[config.mk]
export PLATFORM = ihp-sg13g2
export DESIGN_NAME = pp_accum_sequencer
export DESIGN_NICKNAME = d
export VERILOG_FILES = /design/src/rtl/compressor_pkg.sv /design/src/rtl/compressor_4_2_row.sv /design/src/rtl/pp_accum_sequencer.sv
export SDC_FILE = /design/constraint.sdc
export NUM_CORES = 1
export LEC_CHECK = 0
export ABC_AREA = 1
export ABC_CLOCK_PERIOD_IN_PS = 1800
export BUFFER_PORTS_ARGS = -buffer_cell sg13g2_buf_4
export CORE_ASPECT_RATIO = 1.75
export CORE_MARGIN = 22
export CORE_UTILIZATION = 40
export CTS_CLUSTER_SIZE = 6
export DETAILED_ROUTE_END_ITERATION = 8
export GPL_TIMING_DRIVEN = 0
export PLACE_DENSITY = 0.72
export SYNTH_ARGS = -nofsm -noshare
export SYNTH_HDL_FRONTEND = slang
export SYNTH_SLANG_ARGS = --single-unit
[constraint.sdc]
create_clock -name clk_i -period 1.8 [get_ports clk_i]
set_input_delay 0.36 -clock clk_i [delete_from_list [all_inputs] [get_ports clk_i]]
set_output_delay 0.36 -clock clk_i [all_outputs]
set_load 0.02 [all_outputs]
[src/rtl/compressor_pkg.sv]
// compressor_pkg: shared definitions for the carry-save multiply sequencer.
//   state_e          - sequencer FSM state encoding
//   PP_PER_CYCLE     - partial products folded into the accumulators per cycle
//   iter_cnt_width() - iteration counter width for a given operand width
package compressor_pkg;

  typedef enum logic [1:0] {
    ST_IDLE     = 2'd0,
    ST_COMPRESS = 2'd1,
    ST_RESOLVE  = 2'd2,
    ST_DONE     = 2'd3
  } state_e;

  localparam int unsigned PP_PER_CYCLE = 2;

  // One counter value per COMPRESS iteration (WIDTH/2 of them), never narrower than 1 bit.
  function automatic int unsigned iter_cnt_width(input int unsigned w);
    return ((w / 2) > 1) ? $clog2(w / 2) : 1;
  endfunction

endpackage

[src/rtl/compressor_4_2_row.sv]
// compressor_4_2_row: one 2*WIDTH-bit row of 4:2 compressor cells.
//   WIDTH    - operand width; the row is 2*WIDTH bits wide
//   x0_i..x3_i - four addends of equal weight per bit
//   sum_o    - per-bit sum output
//   carry_o  - per-bit carry output (weight of bit i+1, not yet shifted)
// The cell cout ripples into the next cell's cin; cout of the top bit is dropped,
// which makes the row arithmetic modulo 2^(2*WIDTH).
module compressor_4_2_row #(
  parameter int unsigned WIDTH = 16
) (
  input  logic [2*WIDTH-1:0] x0_i,
  input  logic [2*WIDTH-1:0] x1_i,
  input  logic [2*WIDTH-1:0] x2_i,
  input  logic [2*WIDTH-1:0] x3_i,
  output logic [2*WIDTH-1:0] sum_o,
  output logic [2*WIDTH-1:0] carry_o
);

  localparam int unsigned PW = 2 * WIDTH;

  logic [PW-1:0] cin;
  logic [PW-1:0] s1;

  assign cin[0] = 1'b0;

  for (genvar i = 0; i < PW; i++) begin : g_cell
    // First full adder folds three addends; its majority is the lateral cout.
    assign s1[i] = x0_i[i] ^ x1_i[i] ^ x2_i[i];
    // Second full adder folds the fourth addend and the incoming cin.
    assign sum_o[i]   = s1[i] ^ x3_i[i] ^ cin[i];
    assign carry_o[i] = (s1[i] & x3_i[i]) | (s1[i] & cin[i]) | (x3_i[i] & cin[i]);
    if (i < PW - 1) begin : g_chain
      assign cin[i+1] = (x0_i[i] & x1_i[i]) | (x0_i[i] & x2_i[i]) | (x1_i[i] & x2_i[i]);
    end
  end

endmodule

[src/rtl/pp_accum_sequencer.sv]
// pp_accum_sequencer: sequential unsigned multiplier, two partial products per
// cycle accumulated in carry-save form, resolved with one final addition.
//   WIDTH    - operand width (even, >= 4)
//   clk_i    - clock; rst_i - synchronous active-high reset
//   valid_i / ready_o / a_i / b_i      - operand handshake (accepted only in IDLE)
//   valid_o / ready_i / result_o       - result handshake; result_o is 0 unless valid_o
//   busy_o   - high whenever not IDLE
// Build option: define PP_ACCUM_EARLY_TERM_EN to leave COMPRESS as soon as the
// remaining multiplier bits are all zero (results are identical, latency shrinks).
module pp_accum_sequencer
  import compressor_pkg::*;
#(
  parameter int unsigned WIDTH = 16
) (
  input  logic               clk_i,
  input  logic               rst_i,
  input  logic               valid_i,
  output logic               ready_o,
  input  logic [WIDTH-1:0]   a_i,
  input  logic [WIDTH-1:0]   b_i,
  output logic               valid_o,
  input  logic               ready_i,
  output logic [2*WIDTH-1:0] result_o,
  output logic               busy_o
);

  localparam int unsigned PW    = 2 * WIDTH;
  localparam int unsigned CNT_W = iter_cnt_width(WIDTH);
  localparam logic [CNT_W-1:0] LAST_ITER = CNT_W'(WIDTH / 2 - 1);

  state_e           state_q, state_d;
  logic [WIDTH-1:0] a_q, a_d;
  logic [WIDTH-1:0] b_q, b_d;
  logic [PW-1:0]    sum_q, sum_d;
  logic [PW-1:0]    carry_q, carry_d;
  logic [PW-1:0]    result_q, result_d;
  logic [CNT_W-1:0] cnt_q, cnt_d;

  logic [31:0]   sh;
  logic [1:0]    b_pair;
  logic [PW-1:0] a_shift;
  logic [PW-1:0] pp0, pp1;
  logic [PW-1:0] row_sum, row_carry;
  logic          stop_iter;

  // Iteration k consumes multiplier bits 2k and 2k+1.
  assign sh      = 32'(cnt_q) * PP_PER_CYCLE;
  assign b_pair  = 2'(b_q >> sh);
  assign a_shift = {{WIDTH{1'b0}}, a_q} << sh;
  assign pp0     = b_pair[0] ? a_shift        : '0;
  assign pp1     = b_pair[1] ? (a_shift << 1) : '0;

  compressor_4_2_row #(
    .WIDTH(WIDTH)
  ) u_row (
    .x0_i   (sum_q),
    .x1_i   (carry_q),
    .x2_i   (pp0),
    .x3_i   (pp1),
    .sum_o  (row_sum),
    .carry_o(row_carry)
  );

`ifdef PP_ACCUM_EARLY_TERM_EN
  // Nothing left to add once every multiplier bit above 2k+1 is zero.
  assign stop_iter = (cnt_q == LAST_ITER) || ((b_q >> (sh + 32'd2)) == '0);
`else
  assign stop_iter = (cnt_q == LAST_ITER);
`endif

  always_comb begin
    state_d  = state_q;
    a_d      = a_q;
    b_d      = b_q;
    sum_d    = sum_q;
    carry_d  = carry_q;
    result_d = result_q;
    cnt_d    = cnt_q;
    unique case (state_q)
      ST_IDLE: begin
        if (valid_i) begin
          a_d     = a_i;
          b_d     = b_i;
          sum_d   = '0;
          carry_d = '0;
          cnt_d   = '0;
          state_d = ST_COMPRESS;
        end
      end
      ST_COMPRESS: begin
        sum_d   = row_sum;
        carry_d = row_carry << 1;
        if (stop_iter) begin
          state_d = ST_RESOLVE;
        end else begin
          cnt_d = cnt_q + 1'b1;
        end
      end
      ST_RESOLVE: begin
        result_d = sum_q + carry_q;
        state_d  = ST_DONE;
      end
      ST_DONE: begin
        if (ready_i) begin
          state_d = ST_IDLE;
        end
      end
      default: state_d = ST_IDLE;
    endcase
  end

  always_ff @(posedge clk_i) begin
    if (rst_i) begin
      state_q  <= ST_IDLE;
      a_q      <= '0;
      b_q      <= '0;
      sum_q    <= '0;
      carry_q  <= '0;
      result_q <= '0;
      cnt_q    <= '0;
    end else begin
      state_q  <= state_d;
      a_q      <= a_d;
      b_q      <= b_d;
      sum_q    <= sum_d;
      carry_q  <= carry_d;
      result_q <= result_d;
      cnt_q    <= cnt_d;
    end
  end

  assign ready_o  = (state_q == ST_IDLE);
  assign busy_o   = (state_q != ST_IDLE);
  assign valid_o  = (state_q == ST_DONE);
  assign result_o = valid_o ? result_q : '0;

endmodule

[ihp-sg13g2_excerpts/config.mk]
# From ihp-sg13g2/config.mk (excerpt)
# The design's config.mk overrides what is set with ?=.
export DONT_USE_CELLS += \
sg13g2_lgcp_1 \
sg13g2_sighold \
sg13g2_slgcp_1 \
sg13g2_dfrbp_2
export IO_PLACER_V ?= Metal2
export IO_PLACER_H ?= Metal3
export MIN_ROUTING_LAYER    ?= Metal2
export MAX_ROUTING_LAYER    ?= Metal5
[ihp-sg13g2_excerpts/tech.lef]
# From ihp-sg13g2/lef/sg13g2_tech.lef (excerpt)
LAYER Metal1
  TYPE ROUTING ;
  DIRECTION HORIZONTAL ;
  PITCH 0.42 ;
  WIDTH 0.16 ;
END Metal1
LAYER Metal2
  TYPE ROUTING ;
  DIRECTION VERTICAL ;
  PITCH 0.48 ;
  WIDTH 0.20 ;
END Metal2
LAYER Metal3
  TYPE ROUTING ;
  DIRECTION HORIZONTAL ;
  PITCH 0.42 ;
  WIDTH 0.20 ;
END Metal3
LAYER Metal4
  TYPE ROUTING ;
  DIRECTION VERTICAL ;
  PITCH 0.48 ;
  WIDTH 0.20 ;
END Metal4
LAYER Metal5
  TYPE ROUTING ;
  DIRECTION HORIZONTAL ;
  PITCH 0.42 ;
  WIDTH 0.20 ;
END Metal5
# From ihp-sg13g2/lef/sg13g2_stdcell.lef (excerpt)
SITE CoreSite
  CLASS CORE ;
  SIZE 0.48 BY 3.78 ;
END CoreSite
[ihp-sg13g2_excerpts/setRC.tcl]
# From ihp-sg13g2/setRC.tcl (excerpt)
# Resistance in kohm and capacitance in pF, per um of wire. Final timing uses extracted values instead.
set_layer_rc -layer Metal2 -resistance 2.53519E-03 -capacitance 1.69121E-04
set_layer_rc -layer Metal3 -resistance 1.54329E-03 -capacitance 1.82832E-04
set_layer_rc -layer Metal4 -resistance 6.31424E-04 -capacitance 1.66454E-04
set_layer_rc -layer Metal5 -resistance 6.84051E-04 -capacitance 8.57431E-05
set_wire_rc -signal -resistance 2.07259E-03 -capacitance 1.73072E-04
set_wire_rc -clock -resistance 2.48603E-03 -capacitance 1.44812E-04
[ihp-sg13g2_excerpts/cells.lib]
/* Excerpt of the cell library that the flow read, with its values unchanged. Cells: for some kinds
   of gate, the type with the most instances after synthesis (run 1). It also covers part of the
   worst setup path after layout (run 1). Delay tables are given for some arcs of that path, cut to
   the rows and columns near its slews and loads. Further tables are examples, with their first few
   index points only. Everything else is left out. */
/* ihp-sg13g2/lib/sg13g2_stdcell_typ_1p20V_25C.lib */
library (sg13g2_stdcell_typ_1p20V_25C) {
  delay_model : table_lookup;
  capacitive_load_unit (1,pf);
  leakage_power_unit : "1pW";
  time_unit : "1ns";
  voltage_unit : "1V";
  nom_temperature : 25;
  nom_voltage : 1.2;
  operating_conditions (sg13g2_stdcell_typ_1p20V_25C) {
    process : 1;
    temperature : 25;
    voltage : 1.2;
  }
  lu_table_template (TIMING_DELAY_7x7ds1) {
    variable_1 : input_net_transition;
    variable_2 : total_output_net_capacitance;
  }
  power_lut_template (passive_POWER_7x1ds1) {
    variable_1 : input_transition_time;
  }
  cell (sg13g2_a21oi_1) {
    area : 9.072;
    cell_leakage_power : 114.477;
    pin (Y) {
      direction : "output";
      function : "!((A1*A2)+B1)";
    }
    pin (A1) {
      direction : "input";
      capacitance : 0.00301392;
    }
    pin (A2) {
      direction : "input";
      capacitance : 0.00304949;
    }
    pin (B1) {
      direction : "input";
      capacitance : 0.00287829;
    }
  }
  cell (sg13g2_a21oi_2) {
    area : 14.5152;
    pin (Y) {
      direction : "output";
      function : "!((A1*A2)+B1)";
      timing () {
        related_pin : "A1";
        timing_sense : negative_unate;
        timing_type : combinational;
        cell_fall (TIMING_DELAY_7x7ds1) {
          index_1 ("0.0966, 0.174");
          index_2 ("0.001, 0.0468");
          values ( \
            "0.0637239, 0.17566", \
            "0.0806653, 0.212489" \
          );
        }
      }
    }
    pin (A1) {
      direction : "input";
      capacitance : 0.00581304;
    }
    pin (A2) {
      direction : "input";
      capacitance : 0.00608028;
    }
    pin (B1) {
      direction : "input";
      capacitance : 0.00564011;
    }
  }
  cell (sg13g2_buf_1) {
    area : 7.2576;
    pin (X) {
      direction : "output";
      function : "A";
      timing () {
        related_pin : "A";
        timing_sense : positive_unate;
        timing_type : combinational;
        cell_rise (TIMING_DELAY_7x7ds1) {
          index_1 ("0.0186, 0.0966");
          index_2 ("0.001, 0.0234");
          values ( \
            "0.0497009, 0.115315", \
            "0.0829743, 0.149228" \
          );
        }
      }
    }
    pin (A) {
      direction : "input";
      capacitance : 0.00226339;
    }
  }
  cell (sg13g2_dfrbpq_1) {
    area : 48.9888;
    cell_leakage_power : 510.516;
    pin (Q) {
      direction : "output";
      function : "IQ";
    }
    pin (CLK) {
      direction : "input";
      capacitance : 0.00276968;
      internal_power () {
        rise_power (passive_POWER_7x1ds1) {
          index_1 ("0.0186, 0.0966");
          values ( \
            "0.0110468, 0.0106605" \
          );
        }
      }
    }
    pin (D) {
      direction : "input";
      capacitance : 0.00141962;
    }
    pin (RESET_B) {
      direction : "input";
      capacitance : 0.00508666;
    }
    ff (IQ,IQN) {
      clear : "RESET_B'";
      clocked_on : "CLK";
      next_state : "D";
    }
  }
  cell (sg13g2_dfrbpq_2) {
    area : 50.8032;
    pin (Q) {
      direction : "output";
      function : "IQ";
      timing () {
        related_pin : "CLK";
        timing_sense : non_unate;
        timing_type : rising_edge;
        cell_fall (TIMING_DELAY_7x7ds1) {
          index_1 ("0.0186, 0.0966, 0.174");
          index_2 ("0.001, 0.0468, 0.078");
          values ( \
            "0.166796, 0.229169, 0.264228", \
            "0.204373, 0.266674, 0.301771", \
            "0.229688, 0.291984, 0.327085" \
          );
        }
      }
    }
    pin (CLK) {
      direction : "input";
      capacitance : 0.00277906;
    }
    pin (D) {
      direction : "input";
      capacitance : 0.00142328;
    }
    pin (RESET_B) {
      direction : "input";
      capacitance : 0.00513072;
    }
    ff (IQ,IQN) {
      clear : "RESET_B'";
      clocked_on : "CLK";
      next_state : "D";
    }
  }
  cell (sg13g2_inv_1) {
    area : 5.4432;
    cell_leakage_power : 63.0032;
    pin (Y) {
      direction : "output";
      function : "!(A)";
    }
    pin (A) {
      direction : "input";
      capacitance : 0.00286745;
    }
  }
  cell (sg13g2_nand2_1) {
    area : 7.2576;
    cell_leakage_power : 81.2456;
    pin (Y) {
      direction : "output";
      function : "!(A*B)";
    }
    pin (A) {
      direction : "input";
      capacitance : 0.00288593;
    }
    pin (B) {
      direction : "input";
      capacitance : 0.00297812;
    }
  }
  cell (sg13g2_nor2_2) {
    area : 10.8864;
    pin (Y) {
      direction : "output";
      function : "!(A+B)";
      timing () {
        related_pin : "A";
        timing_sense : negative_unate;
        timing_type : combinational;
        cell_rise (TIMING_DELAY_7x7ds1) {
          index_1 ("0.0186, 0.0966, 0.174");
          index_2 ("0.001, 0.0234");
          values ( \
            "0.0393946, 0.106203", \
            "0.0627281, 0.136898", \
            "0.0745904, 0.16073" \
          );
        }
      }
    }
    pin (A) {
      direction : "input";
      capacitance : 0.00580332;
    }
    pin (B) {
      direction : "input";
      capacitance : 0.00560432;
    }
  }
  cell (sg13g2_o21ai_1) {
    area : 9.072;
    cell_leakage_power : 126.64;
    pin (Y) {
      direction : "output";
      function : "!((A1+A2)*B1)";
    }
    pin (A1) {
      direction : "input";
      capacitance : 0.00337155;
    }
    pin (A2) {
      direction : "input";
      capacitance : 0.0033406;
    }
    pin (B1) {
      direction : "input";
      capacitance : 0.00320963;
    }
  }
  cell (sg13g2_xnor2_1) {
    area : 14.5152;
    pin (Y) {
      direction : "output";
      function : "!(A^B)";
      timing () {
        related_pin : "B";
        timing_sense : non_unate;
        timing_type : combinational;
        cell_rise (TIMING_DELAY_7x7ds1) {
          index_1 ("0.0186, 0.0966");
          index_2 ("0.001, 0.0234");
          values ( \
            "0.04714, 0.18021", \
            "0.0754391, 0.216223" \
          );
        }
      }
    }
    pin (A) {
      direction : "input";
      capacitance : 0.00562179;
    }
    pin (B) {
      direction : "input";
      capacitance : 0.00508831;
    }
  }
}
* Use of the excerpt's cells after synthesis (run 1)
** Cells by type
- a21oi_1 :: number 237, total area 2150.1 um^2
- nand2_1 :: number 213, total area 1545.9 um^2
- o21ai_1 :: number 156, total area 1415.2 um^2
- inv_1 :: number 138, total area 751.2 um^2
- dfrbpq_1 :: number 131, total area 6417.5 um^2
- buf_1 :: number 51, total area 370.1 um^2
- xnor2_1 :: number 45, total area 653.2 um^2
- nor2_2 :: number 7, total area 76.2 um^2
- a21oi_2 :: number 1, total area 14.5 um^2
- other types (23) :: number 315, total area 3077.1 um^2
- total :: number 1294, total area 16471.0 um^2

* Cell delays on the worst setup path of the routed design (run 1)
Loads are pin plus wire capacitance. Wire resistance can move a delay away from a plain table lookup.
** Start of the path
- Kind :: register to register
- Clock arrival at the launching flip-flop :: 0.3726 ns
** Arcs
- dfrbpq_2 :: pins CLK to Q, transitions rise to fall, input wire delay 0.0000 ns, input transition 0.0276 ns, load capacitance 0.0199 pF, arc delay 0.1967 ns
- nand2_2 :: pins B to Y, transitions fall to rise, input wire delay 0.0002 ns, input transition 0.0431 ns, load capacitance 0.0134 pF, arc delay 0.0516 ns
- inv_2 :: pins A to Y, transitions rise to fall, input wire delay 0.0002 ns, input transition 0.0432 ns, load capacitance 0.0150 pF, arc delay 0.0418 ns
- nor2_2 :: pins A to Y, transitions fall to rise, input wire delay 0.0002 ns, input transition 0.0321 ns, load capacitance 0.0113 pF, arc delay 0.0748 ns
- buf_1 :: pins A to X, transitions rise to rise, input wire delay 0.0001 ns, input transition 0.0652 ns, load capacitance 0.0110 pF, arc delay 0.0990 ns
- buf_1 :: pins A to X, transitions rise to rise, input wire delay 0.0002 ns, input transition 0.0540 ns, load capacitance 0.0047 pF, arc delay 0.0757 ns
- buf_1 :: pins A to X, transitions rise to rise, input wire delay 0.0001 ns, input transition 0.0298 ns, load capacitance 0.0040 pF, arc delay 0.0634 ns
- buf_1 :: pins A to X, transitions rise to rise, input wire delay 0.0000 ns, input transition 0.0265 ns, load capacitance 0.0054 pF, arc delay 0.0658 ns
- buf_1 :: pins A to X, transitions rise to rise, input wire delay 0.0000 ns, input transition 0.0312 ns, load capacitance 0.0083 pF, arc delay 0.0766 ns
- buf_1 :: pins A to X, transitions rise to rise, input wire delay 0.0001 ns, input transition 0.0429 ns, load capacitance 0.0072 pF, arc delay 0.0783 ns
- buf_1 :: pins A to X, transitions rise to rise, input wire delay 0.0001 ns, input transition 0.0389 ns, load capacitance 0.0035 pF, arc delay 0.0658 ns
- buf_1 :: pins A to X, transitions rise to rise, input wire delay 0.0000 ns, input transition 0.0250 ns, load capacitance 0.0103 pF, arc delay 0.0796 ns
- [3 not listed]
- buf_1 :: pins A to X, transitions rise to rise, input wire delay 0.0001 ns, input transition 0.0393 ns, load capacitance 0.0082 pF, arc delay 0.0796 ns
- buf_1 :: pins A to X, transitions rise to rise, input wire delay 0.0002 ns, input transition 0.0426 ns, load capacitance 0.0069 pF, arc delay 0.0772 ns
- buf_1 :: pins A to X, transitions rise to rise, input wire delay 0.0001 ns, input transition 0.0376 ns, load capacitance 0.0037 pF, arc delay 0.0656 ns
- buf_1 :: pins A to X, transitions rise to rise, input wire delay 0.0000 ns, input transition 0.0254 ns, load capacitance 0.0035 pF, arc delay 0.0599 ns
- buf_1 :: pins A to X, transitions rise to rise, input wire delay 0.0000 ns, input transition 0.0243 ns, load capacitance 0.0070 pF, arc delay 0.0696 ns
- buf_1 :: pins A to X, transitions rise to rise, input wire delay 0.0001 ns, input transition 0.0373 ns, load capacitance 0.0074 pF, arc delay 0.0764 ns
- buf_1 :: pins A to X, transitions rise to rise, input wire delay 0.0001 ns, input transition 0.0393 ns, load capacitance 0.0089 pF, arc delay 0.0816 ns
- buf_1 :: pins A to X, transitions rise to rise, input wire delay 0.0001 ns, input transition 0.0451 ns, load capacitance 0.0092 pF, arc delay 0.0852 ns
- buf_1 :: pins A to X, transitions rise to rise, input wire delay 0.0002 ns, input transition 0.0468 ns, load capacitance 0.0076 pF, arc delay 0.0812 ns
- buf_1 :: pins A to X, transitions rise to rise, input wire delay 0.0001 ns, input transition 0.0406 ns, load capacitance 0.0111 pF, arc delay 0.0887 ns
- xnor2_1 :: pins B to Y, transitions rise to rise, input wire delay 0.0002 ns, input transition 0.0539 ns, load capacitance 0.0098 pF, arc delay 0.1136 ns
- a21oi_2 :: pins A1 to Y, transitions rise to fall, input wire delay 0.0001 ns, input transition 0.1101 ns, load capacitance 0.0067 pF, arc delay 0.0810 ns
** End of the path
- Arrival time :: 2.5412 ns
- Required time :: 2.0354 ns
- Slack :: -0.5058 ns

==> impl_results.md, run 1 <==
- Status: complete, but fails checks
- Failing checks: fanout limit, setup timing
- Placed Area: 18,800 um^2
- Largest net degree at the start of global routing: 17
- DRC viols: 0
- Hold EP: b_q[8]
- Die area: 61,700 um^2
- Worst slew pin tran: 405 ps
- Fin worst setup slack: -506 ps
- CP required: 2040 ps
- Finished Layout Cells: 1,828
- Register area share after synthesis: 39.0%
- Die H: 312 um
- Final #Nets: 1,860
- Mapped Cells: 1,294
- Filler cells: 2,306
- Ratio of cells with drive above 1 in the final layout: 19.9%
- R2r startpoint: sum_q[4]
- Commonest non-fill, non-tap cell in the layout: buf_1
- DP Wirelength: 32,200 um
- Routed vias/inst: 5.88
- Initial antenna violation count: 0
- Core Region: 40,500 um^2
- Pins over their fanout limit: 1
- FF-to-FF path depth: 26
- Fin Setup TNS: -6530 ps
- CTS tree: done
- Post-Syn Area per Cell: 12.7 um^2
- DR vias: 10,700
- Dominant cell type by area after synthesis: dfrbpq_1
- Post-synth top area share: 39.0%
- Max-Cap Viols: 0
- CTS Buffer Depth: 3
- Post-DRT Antenna Nets: 0
- Number of DRC markers in iteration 0: 692
- Final-report hold violation count: 0
- Crit path kind: register to register
- Final period util: 128%
- Post-layout util: 56.7%
- RSZ-0062 raised after global routing: yes
- Total wire length: 46,500 um
- Grt ovf: 0
- R2r endpoint: result_q[4]
- Num Clock Sinks: 131
- Clock slew at reported path FFs: 30 ps
- Clk Latency, worst-skew pair: 380 ps
- Total CTS buffers: 49
- GR Util All Layers: 9.90%
- Max Clock Freq: 0.434 GHz
- Total Power: 9.59 mW
- Min-delay src: b_i[8]
- Unique masters post-synth: 32
- Nature of the critical path startpoint: register
- Worst min path class: input pin to register
- Yosys warnings: 1
- I/O Buffers: 69
- Slew margin rel.: 83.9%
- Seq cells post-synth: 131
- Pre-CTS setup slack: -852 ps
- LEAKAGE: 1230 nW
- Setup Viol. Count Final: 38
- DRT Pass-1 Iters: 5
- Hold Slack: 192 ps
- CTS root buf: buf_8
- Placed cell count: 1,547
- Cell Area, Synth: 16,500 um^2
- Global-route wire length before repair: 68,600 um
- Synth-to-layout area growth: 39.5%
- Die Wd: 197 um
- Synth top area cells: dfrbpq_1 (39%), a21oi_1 (13%), nand2_1 (9.4%), o21ai_1 (8.6%), nor2_1 (4.7%)
- Max-slew violation count: 0
- Wire length per cell: 25.5 um
- N_diodes: 0
- Top Ports: 71
- Clock period minus final worst setup slack: 2310 ps
- Hold path depth: 3
- H-tree depth: 5
- Crit end category: register
- Initial core utilization: 40.7%
- Arrival @ worst endpoint: 2540 ps
- Routability cong.: 0.511
- Setup slack, reg-to-reg: -510 ps
- Layout Skew: 14.4 ps
- Commonest non-fill, non-tap cells in the layout: buf_1 (279), a21oi_1 (213), nand2_1 (170)
- Peak VDD IR: 6870 uV
- Tap cells: 0
- Most common flop cell mapped by yosys: dfrbpq_1
- Final Cell Area: 23,000 um^2
- Vias in the first global route: 9,873
- Cell row count: 70
- Max FO, Critical Path: 3
- Pwr dens: 417 nW/um^2
==> kinds of logic (layout without fill, tap and decap cells) <==
kind of cell / count (synthesis) / after routing / synth area share, %
compound gates: 404 / 404 / 22.5
xor+xnor: 76 / 76 / 6.70
buf+inv: 202 / 606 / 7.98
flops: 131 / 131 / 39.0
other cells: 1 / 131 / 0.0441
simple gates: 480 / 480 / 23.8
==> sequential cells by signal, indices dropped and copies added, names as in the netlist <==
| signal | count |
|---|---|
| result_q | 32 |
| sum_q | 32 |
| carry_q | 30 |
| cnt_q | 3 |
| a_q | 16 |
| state_q | 2 |
| b_q | 16 |
==> worst max-delay path, stage by stage (launching register included) <==
cell	delay [ps]
dfrbpq_2	200
nand2_2	50
inv_2	40
nor2_2	70
buf_1	100
buf_1	80
buf_1	60
buf_1	70
buf_1	80
buf_1	80
buf_1	70
buf_1	80
buf_2	90
buf_1	70
buf_1	70
buf_1	80
buf_1	80
buf_1	70
buf_1	60
buf_1	70
buf_1	80
buf_1	80
buf_1	90
buf_1	80
buf_1	90
xnor2_1	110
a21oi_2	80
==> cells in the mapped netlist, drive strengths merged (2+ instances only) <==
cell type  number
nand3          26
and2            3
dfrbpq        131
a22oi           2
o21ai         156
xor2           31
nor3            3
inv           140
buf            62
a21o            5
xnor2          45
a21oi         238
nor2          113
nand2         263
nor2b          42
nand2b         23
or2             4
a221oi          3
==> final cells by class <==
class | instances | area [um^2] | share of cell area [%]
timing repair buffer | 353 | 3470 | 15.1
tie | 131 | 951 | 4.14
sequential | 131 | 6430 | 28.0
clock buffer | 52 | 1530 | 6.64
buffer | 58 | 689 | 3.00
inverter | 140 | 811 | 3.53
multi-input combinational | 960 | 9090 | 39.6
clock inverter | 3 | 16.3 | 0.0711
==> power by group <==
part | switching (mW) | internal [mW]
logic | 0.896 | 0.625
registers | 0.0647 | 4.19
clock network | 1.16 | 2.66
==> worst max path at each step <==
stage | startpoint | end | slack (ps)
detailed placement | cnt_q[0] | sum_q[30] | -850
CTS | carry_q[2] | result_q[31] | -290
finish | sum_q[4] | result_q[4] | -510
global placement | cnt_q[0] | sum_q[30] | -400
global route | carry_q[3] | result_q[25] | -670
floorplan | carry_q[4] | result_q[25] | -100
==> repair_timing <==
item	CTS	global route
endpoints found under the setup margin	93	89
gates cloned	0	0
hold buffers	0	0
pin swaps	74	128
resized for setup	75	112
setup buffers	211	87
==> routing by layer <==
layer	global-route usage [%]	vias up	wire length, um
Metal3	11.7	696	15700
Metal4	2.50	8	6600
Metal2	27.4	4805	24200
Metal1	-	5239	-
Metal5	0	-	47
(Power assumes the default switching activity.)
==> run 2: changes to the inputs <==
CORE_MARGIN = default   (was 22)
PLACE_DENSITY = 0.67   (was 0.72)
==> impl_results.md, run 2 (synthesized netlist as in run 1, its figures left out) <==
- Max FO, Critical Path: 3
- Initial antenna violation count: 0
- Final-report hold violation count: 0
- CTS root buf: buf_8
- I/O Buffers: 69
- Routability cong.: 0.489
- Total wire length: 44,500 um
- Reg power frac: 44.3%
- Die Wd: 188 um
- Fin worst setup slack: -334 ps
- Slew margin rel.: 84.4%
- Kind of cell adding the most delay to the critical path: simple AND/OR/NAND/NOR gates
- Arrival @ worst endpoint: 2370 ps
- Clock share of power: 39.6%
- N_diodes: 0
- Die H: 303 um
- LEAKAGE: 1240 nW
- Core Region: 40,500 um^2
- Crit-path max cell delay: 210 ps
- Final period util: 119%
- Crit end category: register
- Top Registers: result_q x32, sum_q x32, carry_q x30
- Ratio of cells with drive above 1 in the final layout: 21.0%
- WP buf/inv: 1
- Logic pwr share: 16.1%
- Number of DRC markers in iteration 0: 763
- Top Ports: 71
- Grt ovf: 0
- Clk Latency, worst-skew pair: 380 ps
- CP required: 2040 ps
- Placed Area: 18,800 um^2
- Commonest non-fill, non-tap cells in the layout: buf_1 (249), a21oi_1 (210), nand2_1 (159)
- Cell row count: 70
- DRT Metal2 WL: 24,100 um
- Die area: 57,200 um^2
- Failing checks: fanout limit, setup timing
- H-tree depth: 5
- WL Metal4: 5260 um
- Clock slew at reported path FFs: 30 ps
- Post-layout util: 56.5%
- Vias in the first global route: 9,847
- Wire length per cell: 24.8 um
- Fin Setup TNS: -3420 ps
- Largest net degree at the start of global routing: 17
- DR WL Metal3: 15,100 um
- Post-DRT Antenna Nets: 0
- CTS tree: done
- DRC viols: 0
- Initial core utilization: 40.7%
- Post-CTS Hold Buffers: 0
- Tap cells: 0
- Hold Slack: 185 ps
- DP Wirelength: 32,200 um
- Max-slew violation count: 0
- Status: complete, but fails checks
- Max Clock Freq: 0.469 GHz
- Sw Pwr: 2.10 mW
- Worst slew pin tran: 391 ps
- GR Util All Layers: 10.4%
- DRT Pass-1 Iters: 5
- Clock period minus final worst setup slack: 2130 ps
- Commonest non-fill, non-tap cell in the layout: buf_1
- Synth-to-layout area growth: 38.9%
- Total CTS buffers: 49
- Routed vias/inst: 5.77
- Finished Layout Cells: 1,795
- Worst min path class: input pin to register
- Peak VDD IR: 7550 uV
- Setup Viol. Count Final: 34
- Internal: 7.49 mW
- Global-route wire length before repair: 68,000 um
- Pwr dens: 419 nW/um^2
- Worst path most repeated cell: nand2_2
- DR vias: 10,400
- Placed cell count: 1,548
- Crit path kind: register to register
- Final #Nets: 1,827
- Final Cell Area: 22,900 um^2
- Nature of the critical path startpoint: register
- Slowest CP cell: dfrbpq_2
- Num Clock Sinks: 131
- Sw frac: 21.9%
- Layout Skew: 14.6 ps
- Pins over their fanout limit: 1
- Highest metal layer with signal wires: Metal5
- CTS Buffer Depth: 3
- Filler cells: 2,318
- RSZ-0062 raised after global routing: yes
- Max-Cap Viols: 0
run 2: cell types whose count changed in the layout (fill, tap and decap cells not counted), moves of 3 or more:
cell     change
nand2_2     +11
buf_2       -10
a21oi_2      +3
buf_1       -30
a21oi_1      -3
nor2_1       -3
nor2_2       +3
buf_8        +8
nand2_1     -11
run 2: layout make-up:
| type | instances | area (um^2) | share of cell area (%) |
|---|---|---|---|
| multi-input cells | 960 | 9160 | 40.0 |
| flip-flops and latches | 131 | 6430 | 28.1 |
| repair buffers | 319 | 3300 | 14.4 |
| clock buffers | 52 | 1530 | 6.67 |
| tie cells | 131 | 951 | 4.16 |
| inverters | 140 | 807 | 3.53 |
| plain buffers | 59 | 691 | 3.02 |
| clock inverters | 3 | 16.3 | 0.0714 |
run 2: worst paths after layout:
kind | start | end | slack, ps | cells after the start
setup / recovery | carry_q[3] | result_q[25] | -330 | 28
hold / removal | b_i[8] | b_q[8] | 190 | 3
setup reg to reg | carry_q[3] | result_q[25] | -330 | 28
hold reg to reg | b_q[0] | b_q[0] | 290 | 2
run 2: per-layer routing:
layer	up-vias	global-route usage [%]
Metal5	-	0
Metal4	6	1.78
Metal3	510	12.5
Metal2	4660	29.7
Metal1	5182	-
run 2: worst register-to-register path: cells and delay by family (launching register included):
| family | cells | stage delay (ps) |
|---|---|---|
| simple gates | 24 | 1350 |
| compound gates | 2 | 230 |
| flops | 1 | 210 |
| xor+xnor | 1 | 120 |
| buf+inv | 1 | 80 |
run 2: power by group through the flow:
| stage | combinational (mW) | clock, mW | sequential (mW) |
|---|---|---|---|
| after detailed placement | 1.11 | 0 | 4.28 |
| after global routing | 1.67 | 3.98 | 4.26 |
| final | 1.54 | 3.80 | 4.25 |
| after CTS | 1.37 | 3.82 | 4.25 |
| after global placement | 1.02 | 0 | 4.27 |
| after floorplan | 0.676 | 0 | 4.26 |
run 2: per-stage QoR:
stage	power [mW]	worst slack [ps]
finish	9.59	-334
global route	9.91	-538
CTS	9.43	-349
detailed placement	5.38	-866
global placement	5.29	-443
floorplan	4.93	-103
run 2: what timing repair did:
| item | in CTS | in global routing |
|---|---|---|
| endpoints found under the setup margin | 93 | 81 |
| resized for setup | 95 | 108 |
| pin swaps | 80 | 102 |
| setup buffers | 215 | 61 |
==> run 3: changes to the inputs <==
CORE_MARGIN = 22   (was default)
RECOVER_POWER = 100   (was default)
==> impl_results.md, run 3 (synthesized netlist as in run 1, its figures left out) <==
- Status: complete, but fails checks
- Failing checks: fanout limit, setup timing
- GR Util All Layers: 9.48%
- Max-Cap Viols: 0
- FF-to-FF path depth: 28
- Final-report hold violation count: 0
- Commonest non-fill, non-tap cells in the layout: buf_1 (249), a21oi_1 (214), nand2_1 (176)
- Total Power: 9.54 mW
- Clock slew at reported path FFs: 30 ps
- Hold path depth: 3
- Worst min path class: input pin to register
- Crit end category: register
- Routability cong.: 0.510
- CTS Buffer Depth: 3
- DRC viols: 0
- Sw Pwr: 2.10 mW
- Cell row count: 70
- Top Ports: 71
- Worst slew pin tran: 422 ps
- Total CTS buffers: 49
- Die area: 61,700 um^2
- Total wire length: 44,300 um
- Peak VDD IR: 11,000 uV
- Max-slew violation count: 0
- Clk Latency, worst-skew pair: 370 ps
- Fin Setup TNS: -3590 ps
- Commonest non-fill, non-tap cell in the layout: buf_1
- Num Clock Sinks: 131
- Die Wd: 197 um
- H-tree depth: 5
- Core Region: 40,500 um^2
- Final period util: 118%
- CTS root buf: buf_8
- Initial antenna violation count: 0
- Logic pwr share: 15.4%
- Post-layout util: 55.9%
- Crit-path max cell delay: 200 ps
- Number of DRC markers in iteration 0: 679
- Arrival @ worst endpoint: 2370 ps
- Synth-to-layout area growth: 37.4%
- Largest net degree at the start of global routing: 17
- Post-DRT Antenna Nets: 0
- Slowest CP cell: dfrbpq_2
- Worst path most repeated cell: nand2_2
- RSZ-0062 raised after global routing: yes
- Die H: 312 um
- Reg power frac: 44.5%
- Vias in the first global route: 9,582
- Sw frac: 22.0%
- Internal: 7.44 mW
- Layout Skew: 7.03 ps
- Slew margin rel.: 83.2%
- CTS tree: done
- Max Clock Freq: 0.469 GHz
- Crit path launch: carry_q[4]
- Max FO, Critical Path: 3
- Setup Viol. Count Final: 37
- R2r startpoint: carry_q[4]
- Top Registers: result_q x32, sum_q x32, carry_q x30
- Wire length per cell: 24.8 um
- Post-CTS Hold Buffers: 0
- Clock share of power: 40.0%
- Pins over their fanout limit: 1
- Crit path kind: register to register
- N_diodes: 0
- Ratio of cells with drive above 1 in the final layout: 19.2%
- Routed vias/inst: 5.82
- I/O Buffers: 69
- Pwr dens: 422 nW/um^2
- Grt ovf: 0
- Final #Nets: 1,818
- Global-route wire length before repair: 65,900 um
- Clock period minus final worst setup slack: 2130 ps
- Initial core utilization: 40.7%
- CP required: 2040 ps
- Min-delay src: b_i[12]
- Nature of the critical path startpoint: register
- Fin worst setup slack: -332 ps
- DR vias: 10,400
- Tap cells: 0
- LEAKAGE: 1250 nW
- DP Wirelength: 32,800 um
- DRT Pass-1 Iters: 5
run 3: through the flow:
| stage | hold slack, ps | cell area (um^2) | worst slack [ps] | std cells |
|---|---|---|---|---|
| after floorplan | 267 | 17400 | -103 | 1424 |
| after global placement | 280 | 18400 | -441 | 1493 |
| after detailed placement | 282 | 18800 | -855 | 1548 |
| after CTS | 170 | 22000 | -259 | 1760 |
| after global routing | 166 | 22600 | -501 | 1785 |
| final | 195 | 22600 | -332 | 1785 |
run 3: critical path: cells and delay by family (launching register included):
| family | cells | cell delay (ps) |
|---|---|---|
| compound gates | 2 | 260 |
| buf+inv | 1 | 30 |
| xor+xnor | 1 | 110 |
| simple gates | 24 | 1400 |
| flops | 1 | 200 |
run 3: power groups by stage:
stage,Sequential [mW],Clock (mW),Combinational (mW)
CTS,4.25,3.85,1.31
global route,4.26,3.99,1.61
floorplan,4.26,0,0.676
global placement,4.27,0,1.02
detailed placement,4.27,0,1.11
finish,4.25,3.82,1.47
run 3: final cells by class:
type	instances	area, um^2
repair buffers	311	3190
flip-flops and latches	131	6440
inverters	140	798
multi-input cells	960	9060
fillers	2365	17900
clock buffers	51	1520
plain buffers	58	666
tie cells	131	951
clock inverters	3	16.3
run 3: per-layer routing:
metal / up-vias / wire (um) / track usage [%] / share of wire [%]
Metal5: - / 0 / 0 / 0
Metal4: 2 / 4400 / 0.767 / 9.9
Metal3: 498 / 15400 / 11.6 / 35
Metal2: 4731 / 24500 / 27.4 / 55
Metal1: 5164 / - / - / -
run 3: what timing repair did:
| action | 4_1_cts | 5_1_grt |
|---|---|---|
| setup buffers | 165 | 90 |
| endpoints found under the hold margin | 0 | 0 |
| pin swaps | 66 | 103 |
| resized for setup | 70 | 111 |
| setup endpoints to repair | 89 | 87 |
run 3: path summary, 6_finish.rpt:
check / endpoint / slack, ps
min reg2reg: b_q[10] / 290
max reg2reg: result_q[25] / -330
min: b_q[12] / 200
max: result_q[25] / -330
